--- src/rtl/ntt_pkg.sv ---
// Shared constants, butterfly modes, sequencer state type and the address/twiddle
// arithmetic for walking the Kyber NTT/INTT layers over a 256-coefficient bank.
package ntt_pkg;

  localparam int N      = 256;
  localparam int ADDR_W = 8;
  localparam int TW_W   = 7;
  localparam int NLAYER = 7;
  localparam int BF_W   = 7;

  localparam logic [1:0] MODE_NTT  = 2'b00;
  localparam logic [1:0] MODE_INTT = 2'b01;
  localparam logic [1:0] MODE_IDLE = 2'b11;

  typedef enum logic [1:0] {
    ST_IDLE,
    ST_ISSUE,
    ST_DRAIN,
    ST_DONE
  } seq_state_e;

  // Forward walks len 128..2 (lg 7..1), inverse walks len 2..128 (lg 1..7).
  function automatic logic [2:0] layer_lg(input logic [2:0] layer, input logic inv);
    return inv ? (layer + 3'd1) : (3'd7 - layer);
  endfunction

  // j = block*2*len + off, rewritten as i + block*len since i = block*len + off.
  function automatic logic [ADDR_W-1:0] bf_addr_a(input logic [BF_W-1:0] i, input logic [2:0] lg);
    logic [BF_W-1:0] blk;
    blk = i >> lg;
    return {1'b0, i} + ({1'b0, blk} << lg);
  endfunction

  // 2^(8-lg)-1 is formed as 7'h7F >> (lg-1) so the value never needs an eighth bit.
  function automatic logic [TW_W-1:0] bf_tw(input logic [BF_W-1:0] i, input logic [2:0] lg,
                                            input logic inv);
    logic [BF_W-1:0] blk;
    blk = i >> lg;
    if (inv) begin
      return (7'h7F >> (lg - 3'd1)) - blk;
    end
    return (7'd1 << (3'd7 - lg)) + blk;
  endfunction

endpackage

--- src/rtl/ntt_delay_line.sv ---
// Synchronously cleared shift register; dout is din delayed exactly DEPTH cycles.
module ntt_delay_line
  import ntt_pkg::*;
#(
  parameter int W     = 17,
  parameter int DEPTH = 6
) (
  input  logic         clk,
  input  logic         rst,
  input  logic [W-1:0] din,
  output logic [W-1:0] dout
);

  logic [W-1:0] pipe_q [DEPTH];
  logic [W-1:0] pipe_d [DEPTH];

  always_comb begin
    pipe_d[0] = din;
    for (int k = 1; k < DEPTH; k++) begin
      pipe_d[k] = pipe_q[k-1];
    end
  end

  always_ff @(posedge clk) begin
    if (rst) begin
      for (int k = 0; k < DEPTH; k++) begin
        pipe_q[k] <= '0;
      end
    end else begin
      for (int k = 0; k < DEPTH; k++) begin
        pipe_q[k] <= pipe_d[k];
      end
    end
  end

  assign dout = pipe_q[DEPTH-1];

endmodule

--- src/rtl/ntt_seq_ctrl.sv ---
// Butterfly sequencer: one read pair per cycle across all seven layers, with the
// pipeline drained between layers so a layer never reads data still being written.
module ntt_seq_ctrl
  import ntt_pkg::*;
#(
  parameter int RAM_LAT = 1,
  parameter int BF_LAT  = 5
) (
  input  logic              clk,
  input  logic              rst,
  input  logic              start,
  input  logic              inv,
  output logic              busy,
  output logic              done,
  output logic              rd_en,
  output logic [ADDR_W-1:0] rd_addr_a,
  output logic [ADDR_W-1:0] rd_addr_b,
  output logic [TW_W-1:0]   tw_idx,
  output logic [1:0]        bf_mode,
  output logic              wr_en,
  output logic [ADDR_W-1:0] wr_addr_c,
  output logic [ADDR_W-1:0] wr_addr_d
);

  localparam int D   = RAM_LAT + BF_LAT;
  localparam int DW  = (D > 1) ? $clog2(D) : 1;
  localparam int DLW = 1 + 2 * ADDR_W;

  localparam logic [BF_W-1:0] BF_LAST    = BF_W'(N / 2 - 1);
  localparam logic [2:0]      LAYER_LAST = 3'(NLAYER - 1);
  localparam logic [DW-1:0]   DRAIN_LAST = DW'(D - 1);

  seq_state_e        state_q, state_d;
  logic [BF_W-1:0]   bf_q, bf_d;
  logic [2:0]        layer_q, layer_d;
  logic [DW-1:0]     drain_q, drain_d;
  logic              inv_q, inv_d;
  logic [2:0]        lg_d;

  logic              busy_q, busy_d;
  logic              done_q, done_d;
  logic              rd_en_q, rd_en_d;
  logic [ADDR_W-1:0] rd_addr_a_q, rd_addr_a_d;
  logic [ADDR_W-1:0] rd_addr_b_q, rd_addr_b_d;
  logic [TW_W-1:0]   tw_idx_q, tw_idx_d;
  logic [1:0]        bf_mode_q, bf_mode_d;

  logic [DLW-1:0]    wb_in, wb_out;

  always_comb begin
    state_d = state_q;
    bf_d    = bf_q;
    layer_d = layer_q;
    drain_d = drain_q;
    inv_d   = inv_q;

    case (state_q)
      ST_IDLE: begin
        if (start) begin
          state_d = ST_ISSUE;
          bf_d    = '0;
          layer_d = '0;
          inv_d   = inv;
        end
      end
      ST_ISSUE: begin
        if (bf_q == BF_LAST) begin
          state_d = ST_DRAIN;
          drain_d = '0;
        end else begin
          bf_d = bf_q + BF_W'(1);
        end
      end
      // D empty cycles let the last write of this layer land before the next read.
      ST_DRAIN: begin
        if (drain_q == DRAIN_LAST) begin
          if (layer_q == LAYER_LAST) begin
            state_d = ST_DONE;
          end else begin
            state_d = ST_ISSUE;
            layer_d = layer_q + 3'd1;
            bf_d    = '0;
          end
        end else begin
          drain_d = drain_q + DW'(1);
        end
      end
      ST_DONE: state_d = ST_IDLE;
      default: state_d = ST_IDLE;
    endcase

    // Outputs are decoded from the next state so they leave the flops aligned with it.
    lg_d        = layer_lg(layer_d, inv_d);
    rd_en_d     = (state_d == ST_ISSUE);
    busy_d      = (state_d == ST_ISSUE) || (state_d == ST_DRAIN);
    done_d      = (state_d == ST_DONE);
    rd_addr_a_d = '0;
    rd_addr_b_d = '0;
    tw_idx_d    = '0;
    if (rd_en_d) begin
      rd_addr_a_d = bf_addr_a(bf_d, lg_d);
      rd_addr_b_d = rd_addr_a_d + (ADDR_W'(1) << lg_d);
      tw_idx_d    = bf_tw(bf_d, lg_d, inv_d);
    end
    bf_mode_d = busy_d ? (inv_d ? MODE_INTT : MODE_NTT) : MODE_IDLE;
  end

  always_ff @(posedge clk) begin
    if (rst) begin
      state_q     <= ST_IDLE;
      bf_q        <= '0;
      layer_q     <= '0;
      drain_q     <= '0;
      inv_q       <= 1'b0;
      busy_q      <= 1'b0;
      done_q      <= 1'b0;
      rd_en_q     <= 1'b0;
      rd_addr_a_q <= '0;
      rd_addr_b_q <= '0;
      tw_idx_q    <= '0;
      bf_mode_q   <= MODE_IDLE;
    end else begin
      state_q     <= state_d;
      bf_q        <= bf_d;
      layer_q     <= layer_d;
      drain_q     <= drain_d;
      inv_q       <= inv_d;
      busy_q      <= busy_d;
      done_q      <= done_d;
      rd_en_q     <= rd_en_d;
      rd_addr_a_q <= rd_addr_a_d;
      rd_addr_b_q <= rd_addr_b_d;
      tw_idx_q    <= tw_idx_d;
      bf_mode_q   <= bf_mode_d;
    end
  end

  // Write-back strobe and addresses trail the reads by RAM plus butterfly latency.
  assign wb_in = {rd_en_q, rd_addr_a_q, rd_addr_b_q};

  ntt_delay_line #(
    .W     (DLW),
    .DEPTH (D)
  ) u_wb_delay (
    .clk  (clk),
    .rst  (rst),
    .din  (wb_in),
    .dout (wb_out)
  );

  assign busy      = busy_q;
  assign done      = done_q;
  assign rd_en     = rd_en_q;
  assign rd_addr_a = rd_addr_a_q;
  assign rd_addr_b = rd_addr_b_q;
  assign tw_idx    = tw_idx_q;
  assign bf_mode   = bf_mode_q;
  assign wr_en     = wb_out[DLW-1];
  assign wr_addr_c = wb_out[2*ADDR_W-1:ADDR_W];
  assign wr_addr_d = wb_out[ADDR_W-1:0];

endmodule

--- config.mk ---
export PLATFORM = asap7
export DESIGN_NAME = ntt_seq_ctrl
export DESIGN_NICKNAME = d
export VERILOG_FILES = /design/src/rtl/ntt_pkg.sv /design/src/rtl/ntt_delay_line.sv /design/src/rtl/ntt_seq_ctrl.sv
export SDC_FILE = /design/constraint.sdc
export NUM_CORES = 1
export LEC_CHECK = 0
export BUFFER_PORTS_ARGS = -buffer_cell BUFx2_ASAP7_75t_R
export CAP_MARGIN = 20
export CELL_PAD_IN_SITES_DETAIL_PLACEMENT = 0
export CELL_PAD_IN_SITES_GLOBAL_PLACEMENT = 1
export CORE_MARGIN = 1
export CORE_UTILIZATION = 40
export CORNER = WC
export DETAILED_ROUTE_END_ITERATION = 16
export PLACE_DENSITY = 0.74
export SKIP_LAST_GASP = 1
export SLEW_MARGIN = 20
export SYNTH_ARGS = -nofsm -noshare
export SYNTH_HDL_FRONTEND = slang
export SYNTH_SLANG_ARGS = --single-unit
--- constraint.sdc ---
# times in ps, capacitances in fF
create_clock -name clk -period 832 [get_ports clk]
set_clock_uncertainty 10 [all_clocks]
set_input_delay 41.6 -clock clk [delete_from_list [all_inputs] [get_ports clk]]
set_output_delay 41.6 -clock clk [all_outputs]
set_load 5 [all_outputs]
Yosys cells after proc, flatten, opt, wreduce, memory -nomap -nowiden. Memory sizes are Yosys's and may differ from the RTL's. Index checks and enable logic that the tools add are counted.

Bits in registers: 44. Bits in writable memories: 102. Input port bits: 4. Output and inout port bits: 45. Logic and storage cells: 88. Memories kept: 1.

Add/subtract/negate cells: 11. Eq/ne operators: 11. Shift operators: 5. Multiplexer cells: 34. Bitwise gates (word level): 8. Reduce and logical (&&, ||, !) cells: 6.

Memory list: u_wb_delay.pipe_q (words 6, width 17, rd ports 6, clocked after Yosys merged registers in 0, write ports 6, RTL line ntt_delay_line.sv:14) `logic [W-1:0] pipe_q [DEPTH];`.

Operators by type and width (count): 17-bit two-way mux (6); 7-bit two-way mux (6); 7-bit one-hot mux with 3 select lines (1); 3-bit two-way mux (6); 3-bit one-hot mux with 2 select lines (2); 3-bit by 1-bit adder with 3-bit output (second input constant) (3); 7-bit by 8-bit adder with 8-bit output (1); 8-bit adder (1); 2-bit equality test (second input constant) (4); 1-bit two-way mux (8); 2-bit two-way mux (4); 2-bit one-hot mux with 4 select lines (1); 1-bit by 3-bit << shifter with 8-bit output (first input constant) (1); 7-bit by 3-bit << shifter with 8-bit output (1); 7-bit by 1-bit adder with 7-bit output (second input constant) (1); 7-bit adder (1); 7-bit equality test (second input constant) (1); 1-bit by 3-bit << shifter with 7-bit output (first input constant) (1); 7-bit by 3-bit >> shifter with 7-bit output (1); 7-bit by 3-bit >> shifter with 7-bit output (first input constant) (1); 7-bit subtractor (1); 3-bit equality test (second input constant) (2); 1-bit OR (6); 3-bit subtractor (first input constant) (2); other kinds (9) (13).

Longest topological paths before layout. Gate-level depths: netlist of the first run.

Depth in word-level cells: 11. Gate-level depth with buffers: 14. Gate-level depth less buffers: 11.

Cells and area by module. Synthesis of the first run repeated with hierarchy kept, for this count alone.

Cell total of the unflattened synthesis: 611. Area total of the unflattened synthesis: 89.754 µm².

Modules (own cells, without submodules): ntt_seq_ctrl (instances 1, cells each 378, area an instance 45.285 µm², seq. area each 12.830 µm²); ntt_delay_line (instances 1, cells each 233, area an instance 44.469 µm², seq. area each 29.743 µm²).

Worst setup path after synthesis of the first run. No wires, ideal clock.

Path type: register to register. From: reg state_q[0]. To: reg tw_idx_q[6] (netlist: tw_idx[6]). Library setup time: 28.1 ps. Data arrival time: 684.8 ps. Data required time: 793.9 ps. Slack: 109.1 ps. Stages on the path, launching flop included: 13. Buffers on the path: 1. Period minus slack after synthesis: 722.9 ps. Path through: DFFHQNx1 -> INVx2 -> OR5x1 -> OR4x1 -> AND2x2 -> XNOR2x1 -> BUFx3 -> AND4x1 -> AO21x1 -> OA211x2 -> OA31x2 -> XOR2x2 -> AND2x2.

Word-level cells in the longest chain between the ends: 9. Elaborated cells between the ends (all ways): 28. Those cells by class: 6 x add/sub; 4 x eq/ne; 3 x shift; 12 x mux; 1 x bitwise; 2 x reduce/logical.

RTL lines: start, declared (RTL line ntt_seq_ctrl.sv:33) `seq_state_e state_q, state_d;`; start signal, assigned (RTL line ntt_seq_ctrl.sv:123) `state_q <= state_d;`; 2-bit equality test or 2-bit zero test (tied branches) (RTL line ntt_seq_ctrl.sv:57) `case (state_q)`; 3-bit one-hot mux with 2 select lines (RTL line ntt_seq_ctrl.sv:57); 3-bit subtractor or 3-bit by 1-bit adder with 3-bit output (tied branches) (RTL line ntt_pkg.sv:24) `return inv ? (layer + 3'd1) : (3'd7 - layer);`; 3-bit two-way mux (RTL line ntt_pkg.sv:24); 3-bit by 1-bit subtractor with 3-bit output (RTL line ntt_pkg.sv:40) `return (7'h7F >> (lg - 3'd1)) - blk;`; 7-bit by 3-bit >> shifter with 7-bit output (RTL line ntt_pkg.sv:40); 7-bit subtractor (RTL line ntt_pkg.sv:40); 7-bit two-way mux (RTL line ntt_pkg.sv:39) `if (inv) begin`; 7-bit two-way mux (RTL line ntt_pkg.sv:42) `return (7'd1 << (3'd7 - lg)) + blk;`; end signal, assigned (RTL line ntt_seq_ctrl.sv:133) `tw_idx_q <= tw_idx_d;`; end, declared (RTL line ntt_seq_ctrl.sv:45) `logic [TW_W-1:0] tw_idx_q, tw_idx_d;`.

Parallel ways exist; a longest one is shown, timed or not. The select of a mux whose other input is x is not followed. A chain may end at the register's enable or synchronous reset.

Worst setup path in the final report of the first run.
From: reg drain_q[1]. To: reg rd_addr_b_q[5] (netlist: rd_addr_b[5]).

Word-level cells in the longest chain between the ends: 9. Elaborated cells between the ends (all ways): 18. Those cells by class: 4 x add/sub; 2 x eq/ne; 3 x shift; 7 x mux; 1 x bitwise; 1 x reduce/logical.

RTL lines: start, declared (RTL line ntt_seq_ctrl.sv:36) `logic [DW-1:0] drain_q, drain_d;`; start signal, assigned (RTL line ntt_seq_ctrl.sv:126) `drain_q <= drain_d;`; 3-bit equality test * (RTL line ntt_seq_ctrl.sv:76) `if (drain_q == DRAIN_LAST) begin`; 3-bit two-way mux (RTL line ntt_seq_ctrl.sv:76); 3-bit one-hot mux with 2 select lines (RTL line ntt_seq_ctrl.sv:57); 3-bit subtractor or 3-bit by 1-bit adder with 3-bit output (tied branches) (RTL line ntt_pkg.sv:24); 3-bit two-way mux (RTL line ntt_pkg.sv:24); 7-bit by 3-bit >> shifter with 7-bit output (RTL line ntt_pkg.sv:30) `blk = i >> lg;`; 7-bit by 3-bit << shifter with 8-bit output (RTL line ntt_pkg.sv:31) `return {1'b0, i} + ({1'b0, blk} << lg);`; 7-bit by 8-bit adder with 8-bit output (RTL line ntt_pkg.sv:31); 8-bit adder (RTL line ntt_seq_ctrl.sv:102) `rd_addr_b_d = rd_addr_a_d + (ADDR_W'(1) << lg_d);`; end signal, assigned (RTL line ntt_seq_ctrl.sv:132) `rd_addr_b_q <= rd_addr_b_d;`; end, declared (RTL line ntt_seq_ctrl.sv:44) `logic [ADDR_W-1:0] rd_addr_b_q, rd_addr_b_d;`.

Every way passes the cells marked *; elsewhere a longest branch is shown, timed or not.

==> flow_metrics.env, run 1 <==
export IMPL_wl_m4_um=86
export IMPL_drive_above_1_share_pct=28.64
export IMPL_firstDrtPassIters=4
export IMPL_power_density_nw_per_um2=3868
export IMPL_die_area_um2=274.3
export IMPL_drt_initial_drc_count=147
export IMPL_clk_pin_slew_ps=25
export IMPL_end_kind="flop"
export IMPL_grt_pass1_vias=4514
export IMPL_cts_htree_levels=4
export IMPL_leakagePower_nw=1175
export IMPL_layout_min_cycle_time_ps=773.7
export IMPL_synth_seq_area_share_pct=50.18
export IMPL_fin_nets=637
export IMPL_area_growth_pct=13.95
export IMPL_status="finished, final reports clean"
export IMPL_max_freq_ghz=1.292
export IMPL_wl_per_cell_um=1.690
export IMPL_place_ws_ps=65.50
export IMPL_async_flop_share_pct=0
export IMPL_die_w_um=16.56
export IMPL_critPathMaxFanout=13
export IMPL_grt_overflow=0
export IMPL_worstSetupPathType="flop to flop"
export IMPL_cts_buffers_inserted=17
export IMPL_grt_pass1_wl_um=2100
export IMPL_synth_top_area_share_pct=50.18
export IMPL_hold_slack_ps=13.91
export IMPL_cts_tree="built"
export IMPL_chipHeight_um=16.56
export IMPL_clock_sinks=146
export IMPL_synth_top_cell_by_area="DFFHQNx1"
export IMPL_ir_drop_mv=1.663
export IMPL_max_slew_margin_pct=29.45
export IMPL_syn_num_nets=605
export IMPL_port_buffers=48
export IMPL_viasPerCell=6.384
export IMPL_rows=53
export IMPL_dp_hpwl_um=911.7
export IMPL_cts_root_buf="BUFx4"
export IMPL_synth_warnings=2
export IMPL_maxCapViolCount=0
export IMPL_synthCells=601
export IMPL_report_final_hold_viol_count=0
export IMPL_grt_total_usage_pct=5.892
export IMPL_tightest_slew_ps=225.8
export IMPL_clk_latency_ps=124
export IMPL_ys_top_cells_by_count="DFFHQNx1, NOR2x1, INVx1"
export IMPL_slowest_stage="OR5x1"
export IMPL_start_util_pct=40.82
export IMPL_startpoint_type="flop"
export IMPL_cp_num_buf_inv=1
export IMPL_routed_wl_um=1271
export IMPL_fin_crit_sh_pct=93.00
export IMPL_max_stage_delay_ps=106
export IMPL_drv_slew=0
export IMPL_syn_area_um2=84.84
export IMPL_cts_path_max_buffers=2
export IMPL_ant_nets=0
export IMPL_ys_seq_elements=146
export IMPL_setup_viol=0
export IMPL_diodes=0
export IMPL_min_path_type="primary input to flop"
export IMPL_wl_m3_um=668
export IMPL_crit_arrival_ps=863
export IMPL_synth_area_per_cell_um2=0.1412
export IMPL_vias=4801
export IMPL_core_area_um2=207.9
export IMPL_cp_required_ps=921
export IMPL_io_pins=49
export IMPL_cts_resized=0
export IMPL_rsz0062_at_grt="no"
export IMPL_path_delay_family="simple AND/OR/NAND/NOR gates"
export IMPL_m2_length_um=472
export IMPL_tns_ps=0
export IMPL_cp_cell_sequence="INVx1 > OR5x1 > OR4x1 > AND2x2 > XNOR2x1 > OA211x2 > OAI21x1 > AO221x1 > AND3x1 > OA31x2 > AO21x2"
export IMPL_synthFlopType="DFFHQNx1"
export IMPL_yosysMostFrequentCell="DFFHQNx1"
export IMPL_grt_max_degree=47
export IMPL_ys_types=40
export IMPL_synth_area_leaders="DFFHQNx1, NOR2x1, BUFx2"
export IMPL_place_congestion=0.5496
export IMPL_layout_setup_ws_ps=58.27
export IMPL_drcViolationCount=0
cell type report:
type | count | area, um2
Tap cell | 106 | 3.091
Fill cell | 989 | 111.2
Clock buffer | 21 | 4.753
Multi-Input combinational cell | 340 | 35.60
Sequential cell | 146 | 42.57
Timing Repair Buffer | 62 | 4.607
Clock inverter | 11 | 3.135
Inverter | 66 | 2.916
cell families (layout without fill, tap and decap cells):
| family | after synthesis | in the layout | share of synthesized area [%] |
|---|---|---|---|
| buf+inv | 115 | 160 | 7.854 |
| xor+xnor | 13 | 13 | 2.526 |
| flops | 146 | 146 | 50.18 |
| simple gates | 224 | 224 | 24.33 |
| compound gates | 103 | 103 | 15.11 |
metal layers:
| layer | global-route usage, % | share of wire [%] | up-vias |
|---|---|---|---|
| M1 | - | - | 1988 |
| M2 | 11.93 | 37 | 2542 |
| M3 | 12.43 | 53 | 217 |
| M4 | 2.167 | 6.8 | 54 |
| M5 | 2.112 | 3.4 | 0 |
| M6 | 0 | 0 | 0 |
| M7 | 0 | 0 | - |
final timing paths:
check / from / to / slack, ps / cells past startpoint
hold reg to reg: u_wb_delay.pipe_q[0][75] / u_wb_delay.pipe_q[0][92] / 52 / 1
hold / removal: rst / drain_q[0] / 14 / 4
setup / recovery: drain_q[1] / rd_addr_b[5] / 58 / 11
setup reg to reg: drain_q[1] / rd_addr_b[5] / 58 / 11
where the power goes:
part	switching [mW]	leakage (nW)	internal [mW]	total (mW)
Sequential	0.00123	371	0.167	0.168
Combinational	0.0155	679	0.00994	0.0261
Clock	0.0751	125	0.104	0.179
Total	0.0918	1180	0.281	0.374
worst reg2reg max path: stages (launching register included):
cell and delay, ps:
DFFHQNx1 102, INVx1 33, OR5x1 106, OR4x1 80, AND2x2 56, XNOR2x1 73
OA211x2 89, OAI21x1 29, AO221x1 60, AND3x1 43, OA31x2 42, AO21x2 26
cell usage in the layout, fill, tap and decap left out, types with 5 or more instances in the layout:
cell type	count
OAI21x1	8
XNOR2x2	5
AND3x1	19
BUFx2	61
AOI21x1	9
INVx1	64
OA211x2	12
OR2x2	8
NOR2x1	117
AO21x1	21
OA31x2	6
AND2x2	21
DFFHQNx1	146
OR3x1	19
BUFx10	16
OA21x2	20
NAND2x1	19
AO32x1	6
registers in the layout (all words and copies together), names as in the netlist:
| name | cells |
|---|---|
| bf_mode | 2 |
| bf_q | 7 |
| busy | 1 |
| done | 1 |
| drain_q | 3 |
| inv_q | 1 |
| layer_q | 3 |
| rd_addr_a | 8 |
| rd_addr_b | 8 |
| rd_en | 1 |
| state_q | 2 |
| tw_idx | 7 |
| u_wb_delay.pipe_q | 102 |
metrics by stage:
stage                     cell area (um2)  power [mW]  instances  utilization, %
after floorplan                     84.84      0.1976        601               -
after global placement              88.50      0.2000        716           42.58
after detailed placement            88.50      0.2001        716           42.58
after CTS                           96.68      0.3772        752           46.51
after global routing                96.68      0.3835        752           46.51
final                               96.68      0.3739        752           46.51
repair_timing:
action,4_1_cts,5_1_grt
hold buffers,4,0
setup buffers,0,0
hold endpoints to repair,49,0
No activity file was read; power rests on OpenSTA's default activity.
==> run 2, diff against run 1 <==
Settings changed: CORE_UTILIZATION 40 to 30, PLACE_DENSITY 0.74 to 0.6.
==> flow_metrics.env, run 2 (same netlist as run 1, synthesis figures left out) <==
export IMPL_final_util_pct=35.28
export IMPL_diodes=0
export IMPL_layout_setup_ws_ps=55.26
export IMPL_area_growth_pct=14.66
export IMPL_die_w_um=18.82
export IMPL_swShare_pct=28.28
export IMPL_viasPerCell=6.121
export IMPL_die_area_um2=354.0
export IMPL_fin_nets=637
export IMPL_grt_total_usage_pct=4.715
export IMPL_fin_crit_sh_pct=93.36
export IMPL_wl_per_cell_um=1.725
export IMPL_wl_m3_um=684
export IMPL_vias=4701
export IMPL_clk_pin_slew_ps=28
export IMPL_status="finished, final reports clean"
export IMPL_max_freq_ghz=1.287
export IMPL_drive_above_1_share_pct=28.64
export IMPL_layout_min_cycle_time_ps=776.7
export IMPL_fill_cells=1217
export IMPL_max_slew_margin_pct=30.51
export IMPL_cp_required_ps=922
export IMPL_rsz0062_at_grt="no"
export IMPL_wl_m4_um=76
export IMPL_startpoint_type="flop"
export IMPL_min_path_type="primary input to flop"
export IMPL_critPathMaxFanout=12
export IMPL_io_pins=49
export IMPL_maxCapViolCount=0
export IMPL_drt_initial_drc_count=134
export IMPL_cp_cell_sequence="INVx1 > OR5x1 > OR4x1 > AND2x2 > XNOR2x1 > OA211x2 > OAI21x1 > AO221x1 > AND3x1 > OA31x2 > AO21x2"
export IMPL_grt_pass1_vias=4398
export IMPL_final_cell_mix="DFFHQNx1, NOR2x1, INVx1"
export IMPL_drcViolationCount=0
export IMPL_ant_nets=0
export IMPL_start_util_pct=30.77
export IMPL_max_stage_delay_ps=106
export IMPL_clock_power_share_pct=46.1
export IMPL_grt_pass1_wl_um=2163
export IMPL_cts_root_buf="BUFx4"
export IMPL_rows=61
export IMPL_leakagePower_nw=1169
export IMPL_port_buffers=48
export IMPL_mostFrequentLayoutCell="DFFHQNx1"
export IMPL_cts_buffers_inserted=17
export IMPL_power_total_uw=361.3
export IMPL_tightest_slew_ps=222.4
export IMPL_slowest_stage="OR5x1"
export IMPL_chipHeight_um=18.82
export IMPL_stdcell_area_um2=97.28
export IMPL_intPower_uw=258.0
export IMPL_core_area_um2=275.7
export IMPL_firstDrtPassIters=4
export IMPL_placedInstanceArea_um2=89.04
export IMPL_hold_slack_ps=21.55
export IMPL_seq_area_um2=42.57
export IMPL_routed_wl_um=1325
export IMPL_dp_hpwl_um=967.5
export IMPL_regMostFlops="u_wb_delay.pipe_q"
export IMPL_cp_num_buf_inv=1
export IMPL_dp_cells=731
export IMPL_end_kind="flop"
export IMPL_setup_viol=0
export IMPL_clk_latency_ps=124
export IMPL_cts_tree="built"
export IMPL_worstSetupPathType="flop to flop"
export IMPL_ir_drop_mv=1.640
export IMPL_power_frac_seq_pct=46.6
export IMPL_tns_ps=0
export IMPL_final_cells=768
export IMPL_place_ws_ps=64.27
export IMPL_report_final_hold_viol_count=0
export IMPL_largest_register_ffs=102
export IMPL_multi_input_area_um2=35.60
export IMPL_path_delay_family="simple AND/OR/NAND/NOR gates"
export IMPL_comb_power_share_pct=7.3
export IMPL_clock_sinks=146
export IMPL_m2_length_um=532
export IMPL_p_switching_uw=102.2
export IMPL_drv_slew=0
export IMPL_power_density_nw_per_um2=3715
export IMPL_crit_arrival_ps=867
export IMPL_grt_overflow=0
export IMPL_cts_path_max_buffers=2
export IMPL_cts_htree_levels=4
export IMPL_grt_max_degree=72
export IMPL_place_congestion=0.5608
==> run 2: worst min-delay path, stage by stage <==
cell    delay, ps
BUFx2          19
BUFx2          23
BUFx2          25
BUFx6f         25
OR2x2          30
INVx1          13
==> run 2: what timing repair did <==
item | 4_1_cts | 5_1_grt
hold buffers | 5 | 0
setup buffers | 0 | 0
hold endpoints to repair | 42 | 0
==> run 2: layout make-up <==
class / count / area share (%)
clock buffers: 17 / 3.462
clock inverters: 15 / 4.526
inverters: 66 / 2.998
multi-input cells: 340 / 36.60
flip-flops and latches: 146 / 43.76
well taps: 122 / 3.657
repair buffers: 62 / 4.991
==> run 2: power groups by stage <==
stage / Combinational [mW] / Clock, mW / Sequential (mW)
global route: 0.0279 / 0.176 / 0.168
CTS: 0.0268 / 0.170 / 0.168
global placement: 0.0259 / 0 / 0.174
detailed placement: 0.0262 / 0 / 0.174
floorplan: 0.0236 / 0 / 0.174
finish: 0.0265 / 0.167 / 0.168
==> run 2: worst paths after layout <==
path	slack, ps	endpoint	start	depth (start not counted)
max reg2reg	55	rd_addr_b[5]	drain_q[1]	11
min	22	state_q[0]	rst	6
min reg2reg	52	u_wb_delay.pipe_q[0][28]	u_wb_delay.pipe_q[0][11]	1
max	55	rd_addr_b[5]	drain_q[1]	11
==> run 2: routing by layer <==
| layer | vias up | global-route usage, % | share of wire [%] |
|---|---|---|---|
| M7 | - | 0 | 0 |
| M6 | 0 | 0 | 0 |
| M5 | 0 | 1.389 | 2.3 |
| M4 | 45 | 1.471 | 5.7 |
| M3 | 188 | 9.748 | 52 |
| M2 | 2480 | 10.34 | 40 |
| M1 | 1988 | - | - |
==> run 3, diff against run 2 <==
Settings changed: CAP_MARGIN 20 to 5, CTS_BUF_LIST from default to BUFx16f_ASAP7_75t_R.
==> flow_metrics.env, run 3 (same netlist as run 1, synthesis figures left out) <==
export IMPL_grt_overflow=0
export IMPL_port_buffers=48
export IMPL_layout_setup_ws_ps=59.74
export IMPL_cp_required_ps=882
export IMPL_regMostFlops="u_wb_delay.pipe_q"
export IMPL_dp_hpwl_um=967.5
export IMPL_setup_viol=0
export IMPL_core_area_um2=275.7
export IMPL_cts_buffers_inserted=17
export IMPL_largest_register_ffs=102
export IMPL_grt_total_usage_pct=4.698
export IMPL_hold_end="u_wb_delay.pipe_q[0][37]"
export IMPL_routed_wl_um=1307
export IMPL_die_w_um=18.82
export IMPL_chipHeight_um=18.82
export IMPL_cts_htree_levels=4
export IMPL_cts_resized=0
export IMPL_worstSetupPathType="flop to flop"
export IMPL_diodes=0
export IMPL_r2r_start="drain_q[1]"
export IMPL_max_freq_ghz=1.295
export IMPL_min_from="rst"
export IMPL_layout_min_cycle_time_ps=772.3
export IMPL_clk_pin_slew_ps=19
export IMPL_drt_initial_drc_count=153
export IMPL_maxCapViolCount=0
export IMPL_grt_pass1_vias=4399
export IMPL_vias=4663
export IMPL_ant_nets=0
export IMPL_final_cell_mix="DFFHQNx1, NOR2x1, INVx1"
export IMPL_cts_root_buf="BUFx16f"
export IMPL_grt_pass1_wl_um=2147
export IMPL_place_ws_ps=64.27
export IMPL_wl_per_cell_um=1.713
export IMPL_end_kind="flop"
export IMPL_status="finished, final reports clean"
export IMPL_place_congestion=0.5608
export IMPL_viasPerCell=6.111
export IMPL_min_path_type="primary input to flop"
export IMPL_firstDrtPassIters=4
export IMPL_fin_crit_sh_pct=92.82
export IMPL_cts_path_max_buffers=2
export IMPL_rows=61
export IMPL_drv_slew=0
export IMPL_wl_m3_um=676
export IMPL_crit_arrival_ps=822
export IMPL_rsz0062_at_grt="no"
export IMPL_ir_drop_mv=2.047
export IMPL_hold_buffers=0
export IMPL_report_final_hold_viol_count=0
export IMPL_area_growth_pct=16.57
export IMPL_tightest_slew_ps=215.8
export IMPL_mostFrequentLayoutCell="DFFHQNx1"
export IMPL_m2_length_um=519
export IMPL_leakagePower_nw=1212
export IMPL_clk_latency_ps=83
export IMPL_cts_setup_buffers=0
export IMPL_start_util_pct=30.77
export IMPL_wl_m4_um=76
export IMPL_startpoint_type="flop"
export IMPL_hold_depth=2
export IMPL_io_pins=49
export IMPL_power_density_nw_per_um2=4177
export IMPL_max_slew_margin_pct=32.55
export IMPL_reg2reg_depth=11
export IMPL_tns_ps=0
export IMPL_drive_above_1_share_pct=28.08
export IMPL_crit_start="drain_q[1]"
export IMPL_r2r_slack_ps=60
export IMPL_drcViolationCount=0
export IMPL_die_area_um2=354.0
export IMPL_critPathMaxFanout=12
export IMPL_cts_tree="built"
export IMPL_fin_nets=632
export IMPL_clock_sinks=146
export IMPL_rr_endpoint="rd_addr_b[5]"
export IMPL_grt_max_degree=72
==> run 3: changes by cell type in the layout (fill, tap and decap cells not counted), sizes merged <==
cell,change
BUF,-5
==> run 3: where the power goes <==
| group | leakage, nW | switching (mW) | internal, mW |
|---|---|---|---|
| clock network | 163 | 0.0934 | 0.124 |
| registers | 371 | 0.00122 | 0.168 |
| logic | 678 | 0.0154 | 0.00998 |
==> run 3: through the flow <==
stage          hold slack [ps]  cells  total power [mW]  util (%)  cell area, um2
3_3_place_gp             57.27    729            0.2000     32.21           88.81
6_report                 4.303    763            0.4130     35.87           98.90
4_1_cts                  3.044    763            0.4167     35.87           98.90
5_1_grt                  7.498    763            0.4238     35.87           98.90
2_1_floorplan            56.73    601            0.1976         -           84.84
3_5_place_dp             57.49    731            0.2004     32.30           89.04
==> run 3: layer usage <==
layer	track usage, %	vias to the layer above	share of wire, %
M1	-	1978	-
M2	10.09	2448	40
M3	9.639	194	52
M4	1.503	43	5.8
M5	1.673	0	2.7
M6	0	0	0
M7	0	-	0
==> run 3: how the worst max path moves through the flow <==
stage                   endpoint  slack, ps  cells after the start
finish              rd_addr_b[5]         60                     11
global placement       tw_idx[6]         74                     11
floorplan              tw_idx[6]        109                     12
detailed placement     tw_idx[6]         64                     11
CTS                    tw_idx[6]         63                     11
global route           tw_idx[6]         39                     11
==> run 3: cell type report <==
cell class              instances  area, um2
clock buffers                  17      5.453
flip-flops and latches        146      42.57
well taps                     122      3.558
clock inverters                15      4.403
repair buffers                 57      4.389
inverters                      66      2.916
fillers                      1204      176.8
multi-input cells             340      35.60
==> run 3: critical path, stage by stage, from the launching register on <==
cell and delay (ps):
DFFHQNx1 100, INVx1 34, OR5x1 105, OR4x1 80, AND2x2 56, XNOR2x1 73, OA211x2 87, OAI21x1 29
AO221x1 60, AND3x1 44, OA31x2 42, AO21x2 25
